[src/rtl/led_pattern_pkg.sv]
// Shared types and constants for the LED pattern engine.
package led_pattern_pkg;

    localparam int unsigned MODE_W = 2;

    typedef enum logic [MODE_W-1:0] {
        MODE_OFF     = 2'd0,
        MODE_BLINK   = 2'd1,
        MODE_CHASE   = 2'd2,
        MODE_BREATHE = 2'd3
    } led_mode_e;

endpackage

[src/rtl/led_prescaler.sv]
// Step-rate prescaler: counts enabled clocks 0..TICK_DIV-1 and flags the last count.
module led_prescaler #(
    parameter int unsigned TICK_DIV = 1_000_000
) (
    input  logic clk,
    input  logic rst,
    input  logic enable,
    output logic tick
);

    localparam int unsigned CNT_W = $clog2(TICK_DIV);
    localparam logic [CNT_W-1:0] CNT_MAX = CNT_W'(TICK_DIV - 1);

    logic [CNT_W-1:0] cnt_q;
    logic [CNT_W-1:0] cnt_d;

    // Combinational so the top can register step and the LED update on the same edge.
    assign tick = enable && (cnt_q == CNT_MAX);

    always_comb begin
        cnt_d = cnt_q;
        if (enable) begin
            cnt_d = tick ? '0 : cnt_q + CNT_W'(1);
        end
    end

    always_ff @(posedge clk or posedge rst) begin
        if (rst) begin
            cnt_q <= '0;
        end else begin
            cnt_q <= cnt_d;
        end
    end

endmodule

[src/rtl/led_pattern_gen.sv]
// LED pattern engine: OFF / BLINK / CHASE / BREATHE driven by a prescaled step tick,
// with mode changes taken over valid/ready and applied on the next step tick.
module led_pattern_gen
    import led_pattern_pkg::*;
#(
    parameter int unsigned NUM_LEDS = 8,
    parameter int unsigned TICK_DIV = 1_000_000,
    parameter int unsigned PWM_W    = 8
) (
    input  logic                clk,
    input  logic                rst,
    input  logic                enable,
    input  logic [MODE_W-1:0]   mode,
    input  logic                mode_valid,
    output logic                mode_ready,
    output logic [NUM_LEDS-1:0] led,
    output logic                step
);

    localparam logic [PWM_W-1:0] DUTY_MAX = '1;

    logic tick;

    led_prescaler #(
        .TICK_DIV (TICK_DIV)
    ) u_prescaler (
        .clk    (clk),
        .rst    (rst),
        .enable (enable),
        .tick   (tick)
    );

    led_mode_e           mode_q,       mode_d;
    led_mode_e           pend_mode_q,  pend_mode_d;
    logic                pend_valid_q, pend_valid_d;
    logic                ready_q,      ready_d;
    logic                step_q,       step_d;
    logic [NUM_LEDS-1:0] led_q,        led_d;
    logic [PWM_W-1:0]    duty_q,       duty_d;
    logic                dir_down_q,   dir_down_d;
    logic [PWM_W-1:0]    pwm_q,        pwm_d;
    logic                accept;
    logic                apply;

    assign mode_ready = ready_q;
    assign led        = led_q;
    assign step       = step_q;

    // Next-state: handshake, pending apply, per-mode pattern step, PWM compare.
    always_comb begin
        mode_d       = mode_q;
        pend_mode_d  = pend_mode_q;
        pend_valid_d = pend_valid_q;
        led_d        = led_q;
        duty_d       = duty_q;
        dir_down_d   = dir_down_q;
        pwm_d        = pwm_q;
        step_d       = tick;
        accept       = mode_valid && ready_q;
        apply        = tick && pend_valid_q;

        if (enable) begin
            pwm_d = pwm_q + PWM_W'(1);
        end

        if (apply) begin
            mode_d       = pend_mode_q;
            pend_valid_d = 1'b0;
            duty_d       = '0;
            dir_down_d   = 1'b0;
            led_d        = (pend_mode_q == MODE_CHASE) ? NUM_LEDS'(1) : '0;
        end else if (tick) begin
            unique case (mode_q)
                MODE_OFF:   led_d = '0;
                MODE_BLINK: led_d = ~led_q;
                MODE_CHASE: led_d = NUM_LEDS'(led_q << 1) | NUM_LEDS'(led_q >> (NUM_LEDS - 1));
                MODE_BREATHE: begin
                    // Triangle sweep; each endpoint is visited for exactly one tick.
                    if (!dir_down_q) begin
                        duty_d = duty_q + PWM_W'(1);
                        if (duty_d == DUTY_MAX) dir_down_d = 1'b1;
                    end else begin
                        duty_d = duty_q - PWM_W'(1);
                        if (duty_d == '0) dir_down_d = 1'b0;
                    end
                end
                default: led_d = '0;
            endcase
        end

        if (mode_d == MODE_BREATHE) begin
            led_d = {NUM_LEDS{pwm_d < duty_d}};
        end

        if (accept) begin
            pend_valid_d = 1'b1;
            pend_mode_d  = led_mode_e'(mode);
        end

        ready_d = !pend_valid_d;
    end

    always_ff @(posedge clk or posedge rst) begin
        if (rst) begin
            mode_q       <= MODE_OFF;
            pend_mode_q  <= MODE_OFF;
            pend_valid_q <= 1'b0;
            ready_q      <= 1'b1;
            step_q       <= 1'b0;
            led_q        <= '0;
            duty_q       <= '0;
            dir_down_q   <= 1'b0;
            pwm_q        <= '0;
        end else begin
            mode_q       <= mode_d;
            pend_mode_q  <= pend_mode_d;
            pend_valid_q <= pend_valid_d;
            ready_q      <= ready_d;
            step_q       <= step_d;
            led_q        <= led_d;
            duty_q       <= duty_d;
            dir_down_q   <= dir_down_d;
            pwm_q        <= pwm_d;
        end
    end

endmodule

[config.mk]
export PLATFORM = asap7
export DESIGN_NAME = led_pattern_gen
export DESIGN_NICKNAME = d
export VERILOG_FILES = /design/src/rtl/led_pattern_pkg.sv /design/src/rtl/led_prescaler.sv /design/src/rtl/led_pattern_gen.sv
export SDC_FILE = /design/constraint.sdc
export NUM_CORES = 1
export LEC_CHECK = 0
export BUFFER_PORTS_ARGS = -buffer_cell BUFx4_ASAP7_75t_R
export CELL_PAD_IN_SITES_DETAIL_PLACEMENT = 1
export CELL_PAD_IN_SITES_GLOBAL_PLACEMENT = 1
export CORE_AREA = 0.5 0.5 8.4 14.4
export CORNER = WC
export CTS_BUF_LIST = BUFx4_ASAP7_75t_R BUFx8_ASAP7_75t_R
export CTS_CLUSTER_SIZE = 20
export DETAILED_ROUTE_END_ITERATION = 7
export DIE_AREA = 0 0 8.9 14.9
export PLACE_DENSITY_LB_ADDON = 0.1
export SETUP_SLACK_MARGIN = 50.0
export SLEW_MARGIN = 0
export SYNTH_ARGS = -nofsm -noshare
export SYNTH_HDL_FRONTEND = slang
export SYNTH_SLANG_ARGS = --single-unit
[constraint.sdc]
# times in ps, capacitances in fF
create_clock -name clk -period 812 [get_ports clk]
set_input_delay 203 -clock clk [delete_from_list [all_inputs] [get_ports clk]]
set_output_delay 203 -clock clk [all_outputs]
set_load 2 [all_outputs]
==> reports/qor.log, run 1 <==
qor: outcome.run_status completed
qor: sta.finalHoldViolCount 0
qor: power_and_ir_drop.post-layout-total-power 0.186 mW
qor: drt.dr.max_layer_used M5
qor: sta.clock-skew-final 8.42 ps
qor: power_and_ir_drop.p_leak 451 nW
qor: floorplanning.pin_count 16
qor: clock_network.post-cts-setup-buffer-count 0
qor: floorplanning.floorplan.initialDensity 44.9%
qor: global_route.pin_count_of_the_biggest_net_entering_global_routing 32
qor: final_layout.ratio_of_cells_with_drive_above_1_in_the_final_layout 25.4%
qor: synthesis.synth_compound_gate_area_share 18.5%
qor: setup_path.crit_slowest_cell DFFASRHQNx1
qor: clock_network.clk-insertion-delay-late 88 ps
qor: sta.fin_setup_tns 0 ps
qor: floorplanning.die_area 133 um2
qor: drt.wl_m4 30 um
qor: synthesis.flop_and_latch_count_out_of_synthesis 52
qor: sta.timing.final.crit_period 700 ps
qor: clock_network.clock-root-buffer BUFx4
qor: final_layout.layout-area-overhead-vs-synth 12.3%
qor: sta.max_slew.worst_pin.slew 212 ps
qor: clock_network.tritoncts_clock_tree done
qor: synthesis.post_synth_xor_area_fraction 8.32%
qor: setup_path.cp_cell_sequence OR4x1 > OR4x1 > OR3x1 > OR5x1 > OR5x1 > OR3x1 > XOR2x2 > AND2x2
qor: setup_path.worst_setup_path_category flip-flop to flip-flop
qor: synthesis.post_synth_fa_ha_maj_area_fraction 0.271%
qor: global_route.grt_overflow_total 0
qor: sta.timing_max_transition_violations_final 0
qor: drt.dr.pass1.iters 3
qor: clock_network.tritoncts_num_sinks 52
qor: drt.postRouteAntennaNets 0
qor: synthesis.postSynthAreaPerCell 0.146 um2
qor: clock_network.cts_hold_buffers 0
qor: floorplanning.die_height 14.9 um
qor: synthesis.ys.warnings.count 1
qor: floorplanning.rows 51
qor: drt.post-route-drc-count 0
qor: sta.setup_viol 0
qor: sta.final.period_utilization 86.2%
qor: placed_design.hpwlAfterDp 706 um
qor: setup_path.worst_ep_arrival_time 761 ps
qor: setup_path.cp_data_required_time 874 ps
qor: global_route.grt_first_pass_wirelength 1.48 mm
qor: synthesis.synth_cells 332
qor: drt.drt-vias-per-instance 6.57
qor: drt.wirelength_m2 318 um
qor: floorplanning.die_width 8.90 um
qor: drt.drtIter0Drc 50
qor: job.drv_cap 0
qor: clock_network.clk_pin_slew_worst_paths 46 ps
qor: placed_design.port-buffer-count 15
qor: global_route.grt_usage 8.87%
qor: clock_network.cts_inserted_buffers 5
qor: drt.routed_wirelength 913 um
qor: synthesis.synthDistinctLibCells 37
qor: setup_path.setup.worst_path.end_class flip-flop
qor: power_and_ir_drop.ir_worst_vdd 0.817 mV
qor: drt.total_m3_wirelength_after_detailed_routing 545 um
qor: power_and_ir_drop.power_per_cell_area 3430 nW/um2
qor: setup_path.timing.critical_path.slowest_cell_delay 130 ps
qor: clock_network.cts.repair.resized 0
qor: synthesis.synth_comb_area_leader simple AND/OR/NAND/NOR gates
qor: drt.vias 3,224
qor: sta.setup_repair_after_global_routing_missed_its_margin false
qor: sta.max-slew-margin-rel 33.8%
qor: global_route.first_global_vias 3,172
qor: final_layout.fin_nets 394
qor: final_layout.diodes 0
qor: clock_network.max-clock-path-buffers 2
qor: setup_path.startpoint_type flip-flop
qor: worst_hold_path.hold_class flip-flop to flip-flop
qor: synthesis.synth_simple_gate_area_share 24.4%
qor: placed_design.routability_congestion_estimate_from_global_placement 0.534
qor: synthesis.register_area_share_after_synthesis 40.7%
qor: drt.detail_route.wl_per_cell 1.86 um
qor: sta.fmaxAchievable 1430 MHz
qor: synthesis.syn-cell-area 48.4 um2
qor: clock_network.h_tree_depth 2
qor: final_layout.layout_common_cells DFFASRHQNx1 (52), TIEHIx1 (52), INVx1 (41)
qor: floorplanning.coreArea 108 um2
qor: setup_path.worstPathMaxFanout 5
[kinds of logic after synthesis]
family,count (synthesis)
AND/OR/NAND/NOR,119
XOR/XNOR,25
flip-flops,52
other,1
buffers and inverters,64
AO/OA/AOI/OAI,70
adder cells (fa/ha/maj),1
[synth_stat cells, drive strengths merged]
cell type   n  area [um2]
AND2       18        1.57
AND3        9       0.787
AND4        3       0.306
AND5        9        1.05
AO21       10       0.875
AO211       2       0.467
AO22        9        1.18
AO31        1       0.233
AO32        3       0.350
AOI21      11        1.28
AOI211      2       0.350
AOI22       8        1.17
AOI221      1       0.204
BUF        22        1.90
DFFASRHQN  52        19.7
INV        42        1.84
MAJ         1       0.131
NAND2      14        1.22
NAND3       3       0.481
NOR2        9       0.787
NOR3        5       0.802
OA21        8       0.816
OA211       3       0.350
OA31        2       0.437
OA33        1       0.146
OAI21       8       0.933
OAI22       1       0.146
OR2        10       0.875
OR3        16        1.40
OR4        11        1.12
OR5        12        1.40
TIEHI       1      0.0437
XNOR2      13        2.10
XOR2       12        1.92
[routing by layer]
layer | vias up | GRT usage (%)
M5 | 0 | 2.54
M1 | 1222 | -
M3 | 97 | 21.1
M2 | 1885 | 17.5
M4 | 20 | 1.24
M7 | - | 0
M6 | 0 | 0
[layout make-up]
class / count / area (um2)
timing repair buffer: 20 / 1.90
tie: 52 / 2.27
sequential: 52 / 19.7
clock buffer: 5 / 0.510
multi-input combinational: 215 / 24.9
fill: 736 / 53.5
clock inverter: 3 / 0.219
tap: 102 / 2.97
inverter: 42 / 1.85
[report_power, final]
part / switching, mW / leakage (nW) / internal [mW]
Sequential: 0.0175 / 125 / 0.0720
Clock: 0.0199 / 11.4 / 0.00998
Combinational: 0.0311 / 314 / 0.0355
[state kept, by name, summed over array words and instances (netlist names)]
name and cells:
mode_ready 1, pwm_q 8, led 8, dir_down_q 1, u_prescaler.cnt_q 20, duty_q 8, step 1, pend_mode_q 2
mode_q 2, pend_valid_q 1
[worst max-delay path: cells and delay by family (launching register included)]
family | cells | cell delay, ps
xor+xnor | 1 | 50
simple gates | 7 | 495
flops | 1 | 130
[final timing paths]
| check | startpoint | endpoint | slack [ps] | cells after the start |
|---|---|---|---|---|
| max | u_prescaler.cnt_q[2] | u_prescaler.cnt_q[18] | 112 | 8 |
| min | led[2] | led[2] | 88 | 1 |
| max reg2reg | u_prescaler.cnt_q[2] | u_prescaler.cnt_q[18] | 112 | 8 |
| min reg2reg | led[2] | led[2] | 88 | 1 |
| max in group asynchronous | rst | pwm_q[0] | 461 | 3 |
| min in group asynchronous | rst | led[1] | 169 | 2 |
[stage by stage]
| step | setup slack [ps] | cells | cell area [um2] | hold WS, ps | utilization, % |
|---|---|---|---|---|---|
| 5_1_grt | 97.2 | 491 | 54.3 | 91.6 | 50.4 |
| 3_5_place_dp | 53.6 | 483 | 53.6 | 89.0 | 49.7 |
| 2_1_floorplan | 105 | 383 | 50.6 | 84.6 | - |
| 3_3_place_gp | 60.4 | 483 | 53.6 | 87.4 | 49.7 |
| 4_1_cts | 110 | 491 | 54.3 | 88.6 | 50.4 |
| 6_report | 112 | 491 | 54.3 | 87.9 | 50.4 |
No activity file was read; power rests on OpenSTA's default activity.
==> run 2, diff against run 1 <==
CORE_AREA = 0.5 0.5 8.3 14.2   (was 0.5 0.5 8.4 14.4)
CTS_BUF_LIST = BUFx8_ASAP7_75t_R   (was BUFx4_ASAP7_75t_R BUFx8_ASAP7_75t_R)
CTS_CLUSTER_DIAMETER = 25   (was default)
DIE_AREA = 0 0 8.8 14.7   (was 0 0 8.9 14.9)
SYNTH_HIERARCHICAL = 1   (was default)
SYNTH_MINIMUM_KEEP_SIZE = 0   (was default)
==> run 2 against run 1 <==
Compared with the run above: clock power up 21%; first-iteration DRC count down 12%; global-route usage up 0.65 points; sequential cell count unchanged; synthesized cell count down 1.8%; design area up 2.3%; count of clock-buffer cells in the layout unchanged; hold slack better by 8.3 ps; via count up 0.16%; combinational power down 3%; sequential share of layout area down 0.83 points; largest power group unchanged; highest routed layer unchanged.
==> reports/qor.log, run 2 <==
qor: clock_network.clock-root-buffer BUFx8 [was BUFx4]
qor: setup_path.worst_ep_arrival_time 824 ps [was 761 ps]
qor: placed_design.routability_congestion_estimate_from_global_placement 0.557 [was 0.534]
qor: worst_hold_path.hold_class flip-flop to flip-flop [unchanged]
qor: sta.finalHoldViolCount 0 [unchanged]
qor: synthesis.synth_cells 326 [was 332]
qor: sta.final.period_utilization 93.7% [was 86.2%]
qor: clock_network.cts_inserted_buffers 5 [unchanged]
qor: power_and_ir_drop.p_leak 611 nW [was 451 nW]
qor: final_layout.layout.core_utilization 53.3% [was 50.4%]
qor: clock_network.clk-insertion-delay-late 72 ps [was 88 ps]
qor: final_layout.ratio_of_cells_with_drive_above_1_in_the_final_layout 33.5% [was 25.4%]
qor: drt.detail_route.wl_per_cell 1.86 um [about the same]
qor: final_layout.layout-area-overhead-vs-synth 18.2% [was 12.3%]
qor: floorplanning.die_width 8.80 um [was 8.90 um]
qor: synthesis.synth_comb_area_leader simple AND/OR/NAND/NOR gates [unchanged]
qor: setup_path.cpLargestDelayFamily simple AND/OR/NAND/NOR gates [unchanged]
qor: synthesis.syn-cell-area 47.0 um2 [was 48.4 um2]
qor: drt.drtIter0Drc 44 [was 50]
qor: worst_hold_path.cell_depth_of_the_worst_min_delay_path 1 [unchanged]
qor: drt.total_m3_wirelength_after_detailed_routing 569 um [was 545 um]
qor: synthesis.synth_top_cells_by_area DFFASRHQNx1 (42%), XNOR2x2 (5.1%), INVx1 (4.7%) [was DFFASRHQNx1 (41%), XNOR2x2 (4.0%), XOR2x2 (4.0%)]
qor: setup_path.critical_path.n_buffers_inverters 4 [was 0]
qor: power_and_ir_drop.post-layout-total-power 0.177 mW [was 0.186 mW]
qor: sta.max_slew.worst_pin.slew 253 ps [was 212 ps]
qor: final_layout.diodes 0 [unchanged]
qor: sta.max-slew-margin-rel 21.0% [was 33.8%]
qor: floorplanning.floorplan.initialDensity 45.1% [was 44.9%]
qor: global_route.pin_count_of_the_biggest_net_entering_global_routing 33 [was 32]
qor: synthesis.register_area_share_after_synthesis 41.9% [was 40.7%]
qor: sta.clock-skew-final 5.57 ps [was 8.42 ps]
qor: synthesis.postSynth.topFlopCell DFFASRHQNx1 [unchanged]
qor: drt.dr.pass1.iters 4 [was 3]
qor: synthesis.post_synth_xor_area_fraction 9.27% [was 8.32%]
qor: sta.timing_max_transition_violations_final 0 [unchanged]
qor: drt.wirelength_m2 305 um [was 318 um]
qor: synthesis.fraction_of_synthesized_cell_area_taken_by_the_top_area_cell_type 41.9% [was 40.7%]
qor: clock_network.tritoncts_num_sinks 52 [unchanged]
qor: global_route.first_global_vias 3,229 [was 3,172]
qor: placed_design.pre_cts_ws -52.2 ps [was 53.6 ps]
qor: setup_path.startpoint_type input pin [was flip-flop]
qor: floorplanning.coreArea 104 um2 [was 108 um2]
qor: setup_path.worst_setup_path_category input pin to flip-flop [was flip-flop to flip-flop]
qor: setup_path.path_depth 14 [was 8]
qor: synthesis.flop_and_latch_count_out_of_synthesis 52 [unchanged]
qor: clock_network.h_tree_depth 2 [unchanged]
qor: setup_path.cp_data_required_time 875 ps [was 874 ps]
qor: floorplanning.pin_count 16 [unchanged]
qor: floorplanning.rows 50 [was 51]
qor: sta.fmaxAchievable 1310 MHz [was 1430 MHz]
qor: sta.fin_setup_tns 0 ps [unchanged]
qor: floorplanning.die_height 14.7 um [was 14.9 um]
qor: synthesis.synth_most_common_cell DFFASRHQNx1 [unchanged]
qor: synthesis.synth_largest_area_cell DFFASRHQNx1 [unchanged]
qor: job.drv_cap 0 [unchanged]
qor: drt.vias 3,229 [was 3,224]
qor: drt.routed_wirelength 945 um [was 913 um]
qor: sta.timing.final.crit_period 761 ps [was 700 ps]
qor: synthesis.synthDistinctLibCells 38 [was 37]
qor: synthesis.asyncSetResetFlopFracSynth 100% [unchanged]
qor: setup_path.timing.critical_path.slowest_cell_delay 79 ps [was 130 ps]
qor: setup_path.worst_reg_to_reg_cells 13 [was 8]
qor: final_layout.top_register u_prescaler/cnt_q [was u_prescaler.cnt_q]
qor: synthesis.postSynthAreaPerCell 0.144 um2 [was 0.146 um2]
qor: outcome.run_status completed [unchanged]
qor: clock_network.max-clock-path-buffers 2 [unchanged]
qor: clock_network.clk_pin_slew_worst_paths 30 ps [was 46 ps]
qor: power_and_ir_drop.power_per_cell_area 3180 nW/um2 [was 3430 nW/um2]
qor: sta.setup_repair_after_global_routing_missed_its_margin true [was false]
qor: placed_design.port-buffer-count 15 [unchanged]
qor: global_route.grt_usage 9.52% [was 8.87%]
qor: synthesis.synth_simple_gate_area_share 20.3% [was 24.4%]
qor: power_and_ir_drop.ir_worst_vdd 0.878 mV [was 0.817 mV]
qor: placed_design.hpwlAfterDp 732 um [was 706 um]
qor: setup_path.ff2ff_setup_slack 67 ps [was 112 ps]
qor: sta.fin_ws 51.1 ps [was 112 ps]
qor: drt.wl_m4 36 um [was 30 um]
qor: floorplanning.die_area 129 um2 [was 133 um2]
qor: setup_path.worstPathMaxFanout 8 [was 5]
qor: final_layout.fin_nets 414 [was 394]
qor: setup_path.crit_slowest_cell OR4x2 [was DFFASRHQNx1]
qor: setup_path.setup.worst_path.end_class flip-flop [unchanged]
qor: setup_path.cp_cell_sequence BUFx12f > INVx11 > OR5x1 > OR4x2 > INVx3 > INVx3 > OR5x1 > AND3x1 > MAJx2 > AO32x1 > MAJx2 > OA211x2 > OA211x2 > AO21x2 [was OR4x1 > OR4x1 > OR3x1 > OR5x1 > OR5x1 > OR3x1 > XOR2x2 > AND2x2]
qor: final_layout.layout_common_cells DFFASRHQNx1 (52), TIEHIx1 (52), INVx1 (49) [was DFFASRHQNx1 (52), TIEHIx1 (52), INVx1 (41)]
qor: global_route.grt_first_pass_wirelength 1.54 mm [was 1.48 mm]
qor: synthesis.post_synth_most_frequent_cells DFFASRHQNx1 (52), INVx1 (51), XNOR2x2 (15), NAND2x1 (14), OR3x1 (14) [was DFFASRHQNx1 (52), INVx1 (42), AND2x2 (18), OR3x1 (16)]
qor: sta.setup_viol 0 [unchanged]
qor: drt.post-route-drc-count 0 [unchanged]
qor: drt.postRouteAntennaNets 0 [unchanged]
qor: clock_network.tritoncts_clock_tree done [unchanged]
qor: drt.drt-vias-per-instance 6.34 [was 6.57]
qor: synthesis.synth_compound_gate_area_share 18.4% [was 18.5%]
qor: synthesis.ys.warnings.count 33 [was 1]
qor: clock_network.cts_hold_buffers 0 [unchanged]
qor: final_layout.largest_reg_flops 20 [unchanged]
qor: global_route.grt_overflow_total 0 [unchanged]
qor: synthesis.post_synth_fa_ha_maj_area_fraction 1.12% [was 0.271%]
## run 2: where the power goes
| part | total, mW | switching [mW] | internal (mW) | leakage, nW |
|---|---|---|---|---|
| Combinational | 0.0649 | 0.0309 | 0.0335 | 473 |
| Sequential | 0.0760 | 0.0104 | 0.0654 | 119 |
| Clock | 0.0362 | 0.0189 | 0.0173 | 18.6 |
## run 2: cell type report
cell class	instances	area [um2]
tap	100	2.92
sequential	52	19.7
timing repair buffer	43	3.89
multi-input combinational	202	23.3
tie	52	2.27
clock inverter	3	0.175
clock buffer	5	0.875
inverter	52	2.49
fill	724	48.6
## run 2: cell families (layout without fill, tap and decap cells)
kind of cell,Yosys count,after routing
DFF,52,52
buffers and inverters,70,103
and+or+nand+nor,97,97
AOI/OAI and AO/OA,74,74
adders and majority gates,4,4
xor gates and xnor gates,27,27
other,2,52
## run 2: through the flow
stage	cell area, um2	hold slack, ps	instances
6_report	55.6	96.3	509
5_1_grt	55.6	104	509
4_1_cts	55.1	102	507
3_5_place_dp	54.0	103	499
3_3_place_gp	54.0	104	499
2_1_floorplan	49.5	87.2	376
## run 2: final timing paths
path	start	end
max reg2reg	u_prescaler/cnt_q[12]	led[3]
max in group asynchronous	rst	mode_ready
min	pend_valid_q	pend_valid_q
min reg2reg	pend_valid_q	pend_valid_q
min in group asynchronous	rst	led[1]
max	enable	led[3]
## run 2: what timing repair did
action                     CTS  global route
pin swaps                    4            11
setup endpoints to repair    8             8
hold endpoints to repair     0             0
setup buffers                0             2
resized for setup            5             3
## run 2: worst reg2reg max path: stages, from the launching register on
cell	delay, ps
DFFASRHQNx1	116
NAND2x1	30
OR5x1	75
OR4x2	79
INVx3	27
INVx3	13
OR5x1	70
AND3x1	33
MAJx2	40
AO32x1	48
MAJx2	47
OA211x2	48
OA211x2	67
AO21x2	47
## run 2: layer usage
layer  global-route usage, %  part of all wire, %  up-vias
M7                         0                    0        -
M5                      3.34                  3.6        0
M4                      1.35                  3.8       21
M3                      23.3                   60      130
M1                         -                    -     1239
M6                         0                    0        0
M2                      17.6                   32     1839
==> run 3, diff against run 2 <==
CORE_AREA = 0.5 0.5 11.8 9.2   (was 0.5 0.5 8.3 14.2)
DIE_AREA = 0 0 12.3 9.7   (was 0 0 8.8 14.7)
SLEW_MARGIN = 20   (was 0)
==> run 3 against run 2 <==
Compared with the run above: sequential cell count is the same; largest cell class unchanged; first-iteration DRC count grew to 2.8 times the previous value; clock power grew 12%; non-clock buffer count down 3; clock skew down 1.2 ps; highest routed layer unchanged; sequential power hardly changed; utilization grew 2.9 points; power increased by 1.9%; count of clock-buffer cells in the layout up 1; register-to-register slack better by 13 ps; design area fell by 1.9%.
==> reports/qor.log, run 3 (same netlist as run 2, synthesis figures left out) <==
qor: worst_hold_path.worstHoldStart pend_valid_q [unchanged]
qor: setup_path.critical_path.n_buffers_inverters 4 [unchanged]
qor: final_layout.layout-area-overhead-vs-synth 16.0% [was 18.2%]
qor: global_route.pin_count_of_the_biggest_net_entering_global_routing 33 [unchanged]
qor: placed_design.routability_congestion_estimate_from_global_placement 0.585 [was 0.557]
qor: drt.vias 3,252 [was 3,229]
qor: sta.max_slew.worst_pin.slew 224 ps [was 253 ps]
qor: power_and_ir_drop.ir_worst_vdd 2.02 mV [was 0.878 mV]
qor: sta.timing_max_transition_violations_final 0 [unchanged]
qor: power_and_ir_drop.power_per_cell_area 3310 nW/um2 [was 3180 nW/um2]
qor: clock_network.tritoncts_num_sinks 52 [unchanged]
qor: sta.timing.final.crit_period 759 ps [was 761 ps]
qor: final_layout.layout_common_cells DFFASRHQNx1 (52), TIEHIx1 (52), INVx1 (48) [was DFFASRHQNx1 (52), TIEHIx1 (52), INVx1 (49)]
qor: clock_network.clock-root-buffer BUFx8 [unchanged]
qor: clock_network.clk-insertion-delay-late 71 ps [was 72 ps]
qor: placed_design.hpwlAfterDp 676 um [was 732 um]
qor: setup_path.worstPathMaxFanout 8 [unchanged]
qor: final_layout.ratio_of_cells_with_drive_above_1_in_the_final_layout 33.5% [about the same]
qor: drt.postRouteAntennaNets 0 [unchanged]
qor: global_route.busiest_layer M2 [was M3]
qor: floorplanning.die_width 12.3 um [was 8.80 um]
qor: sta.fmaxAchievable 1320 MHz [was 1310 MHz]
qor: final_layout.final_cell_count_no_fill 470 [was 509]
qor: global_route.grt_first_pass_wirelength 1.47 mm [was 1.54 mm]
qor: final_layout.final_design_area_no_fill 54.6 um2 [was 55.6 um2]
qor: sta.final.period_utilization 93.5% [was 93.7%]
qor: global_route.grt_util_m2 26.9% [was 17.6%]
qor: final_layout.n_fill_cell 679 [was 724]
qor: sta.max-slew-margin-rel 30.0% [was 21.0%]
qor: floorplanning.die_area 119 um2 [was 129 um2]
qor: clock_network.cts_inserted_buffers 5 [unchanged]
qor: power_and_ir_drop.p_leak 607 nW [was 611 nW]
qor: setup_path.cp_data_required_time 876 ps [was 875 ps]
qor: final_layout.diodes 0 [unchanged]
qor: final_layout.fin_nets 411 [was 414]
qor: floorplanning.die_height 9.70 um [was 14.7 um]
qor: drt.drtIter0Drc 124 [was 44]
qor: sta.finalHoldViolCount 0 [unchanged]
qor: worst_hold_path.cell_depth_of_the_worst_min_delay_path 1 [unchanged]
qor: sta.clock-skew-final 4.37 ps [was 5.57 ps]
qor: worst_hold_path.min_delay_worst_endpoint pend_valid_q [unchanged]
qor: drt.detail_route.wl_per_cell 1.91 um [was 1.86 um]
qor: setup_path.worst_reg_to_reg_cells 13 [unchanged]
qor: placed_design.postPlaceCellArea 52.6 um2 [was 54.0 um2]
qor: floorplanning.floorplan.initialDensity 48.5% [was 45.1%]
qor: placed_design.dp_cells 460 [was 499]
qor: setup_path.setup.worst_path.end_class flip-flop [unchanged]
qor: global_route.grt_overflow_total 0 [unchanged]
qor: final_layout.top_register u_prescaler/cnt_q [unchanged]
qor: worst_hold_path.hold_class flip-flop to flip-flop [unchanged]
qor: sta.setup_viol 0 [unchanged]
qor: sta.setup_repair_after_global_routing_missed_its_margin true [unchanged]
qor: drt.routed_wirelength 898 um [was 945 um]
qor: drt.post-route-drc-count 0 [unchanged]
qor: setup_path.crit_slowest_cell OR4x2 [unchanged]
qor: global_route.first_global_vias 3,045 [was 3,229]
qor: final_layout.largest_reg_flops 20 [unchanged]
qor: sta.fin_setup_tns 0 ps [unchanged]
qor: clock_network.tritoncts_clock_tree done [unchanged]
qor: outcome.run_status completed [unchanged]
qor: global_route.grt_usage 9.55% [was 9.52%]
qor: clock_network.h_tree_depth 2 [unchanged]
qor: global_route.m3_usage 17.1% [was 23.3%]
qor: clock_network.max-clock-path-buffers 2 [unchanged]
qor: floorplanning.pin_count 16 [unchanged]
qor: setup_path.ff2ff_setup_slack 80 ps [was 67 ps]
qor: setup_path.worst_ep_arrival_time 823 ps [was 824 ps]
qor: global_route.grt.m4_usage 1.79% [was 1.35%]
qor: setup_path.timing.rr.start u_prescaler/cnt_q[15] [was u_prescaler/cnt_q[12]]
qor: clock_network.clk_pin_slew_worst_paths 28 ps [was 30 ps]
qor: setup_path.startpoint_type input pin [unchanged]
qor: floorplanning.rows 32 [was 50]
qor: setup_path.worst_setup_path_category input pin to flip-flop [unchanged]
qor: drt.drt-vias-per-instance 6.92 [was 6.34]
qor: drt.dr.pass1.iters 4 [unchanged]
qor: job.drv_cap 0 [unchanged]
qor: placed_design.port-buffer-count 15 [unchanged]
qor: setup_path.cp_cell_sequence BUFx12f > INVx11 > OR5x1 > OR4x2 > INVx4 > INVx3 > OR5x1 > AND3x1 > MAJx2 > AO32x1 > MAJx2 > OA211x2 > OA211x2 > AO21x2 [was BUFx12f > INVx11 > OR5x1 > OR4x2 > INVx3 > INVx3 > OR5x1 > AND3x1 > MAJx2 > AO32x1 > MAJx2 > OA211x2 > OA211x2 > AO21x2]
qor: setup_path.timing.critical_path.slowest_cell_delay 81 ps [was 79 ps]
qor: setup_path.worstReg2RegEnd led[4] [was led[3]]
qor: setup_path.cpLargestDelayFamily simple AND/OR/NAND/NOR gates [unchanged]
qor: floorplanning.coreArea 97.0 um2 [was 104 um2]
qor: final_layout.layout.core_utilization 56.2% [was 53.3%]
## run 3: layout make-up
cell class | count | area, um2 | share of cell area (%)
multi-input combinational | 202 | 23.4 | 42.9
clock buffer | 6 | 1.05 | 1.92
sequential | 52 | 19.7 | 36.1
tap | 64 | 1.87 | 3.42
timing repair buffer | 40 | 3.59 | 6.57
inverter | 52 | 2.51 | 4.60
tie | 52 | 2.27 | 4.17
clock inverter | 2 | 0.175 | 0.321
## run 3: where the power goes
part	total [mW]	internal, mW	switching, mW
Clock	0.0406	0.0207	0.0198
Combinational	0.0640	0.0330	0.0306
Sequential	0.0758	0.0654	0.0103
Total	0.180	0.119	0.0607
## run 3: timing repair
| action | in CTS | in global routing |
|---|---|---|
| setup buffers | 2 | 0 |
| setup endpoints to repair | 8 | 8 |
| resized for setup | 7 | 4 |
| hold buffers | 0 | 0 |
| pin swaps | 6 | 9 |
## run 3: per-layer routing
metal | vias to the layer above | routed length, um
M5 | 0 | 8
M4 | 13 | 46
M1 | 1232 | -
M3 | 112 | 415
M2 | 1895 | 428
M7 | - | 0
M6 | 0 | 0
## run 3: worst reg2reg max path: cells and delay by family, from the launching register on
kind	cells	stage delay [ps]
AO/OA/AOI/OAI	4	211
adder cells (fa/ha/maj)	2	83
buffers and inverters	3	75
flip-flops	1	99
AND/OR/NAND/NOR	4	260
## run 3: worst max path at each step
stage | end | slack (ps) | start | depth (start not counted)
4_1_cts | led[4] | 54 | enable | 14
6_report | led[4] | 53 | enable | 14
2_1_floorplan | led[1] | -75 | enable | 16
3_5_place_dp | led[2] | -53 | enable | 14
5_1_grt | led[3] | 44 | enable | 14
3_3_place_gp | led[4] | -44 | enable | 14
## run 3: through the flow
| step | total power, mW | setup slack (ps) | hold WS, ps |
|---|---|---|---|
| 2_1_floorplan | 0.130 | -74.7 | 87.2 |
| 3_3_place_gp | 0.140 | -43.6 | 94.7 |
| 3_5_place_dp | 0.140 | -53.1 | 97.0 |
| 4_1_cts | 0.181 | 54.0 | 99.7 |
| 5_1_grt | 0.187 | 43.9 | 109 |
| 6_report | 0.180 | 52.9 | 103 |
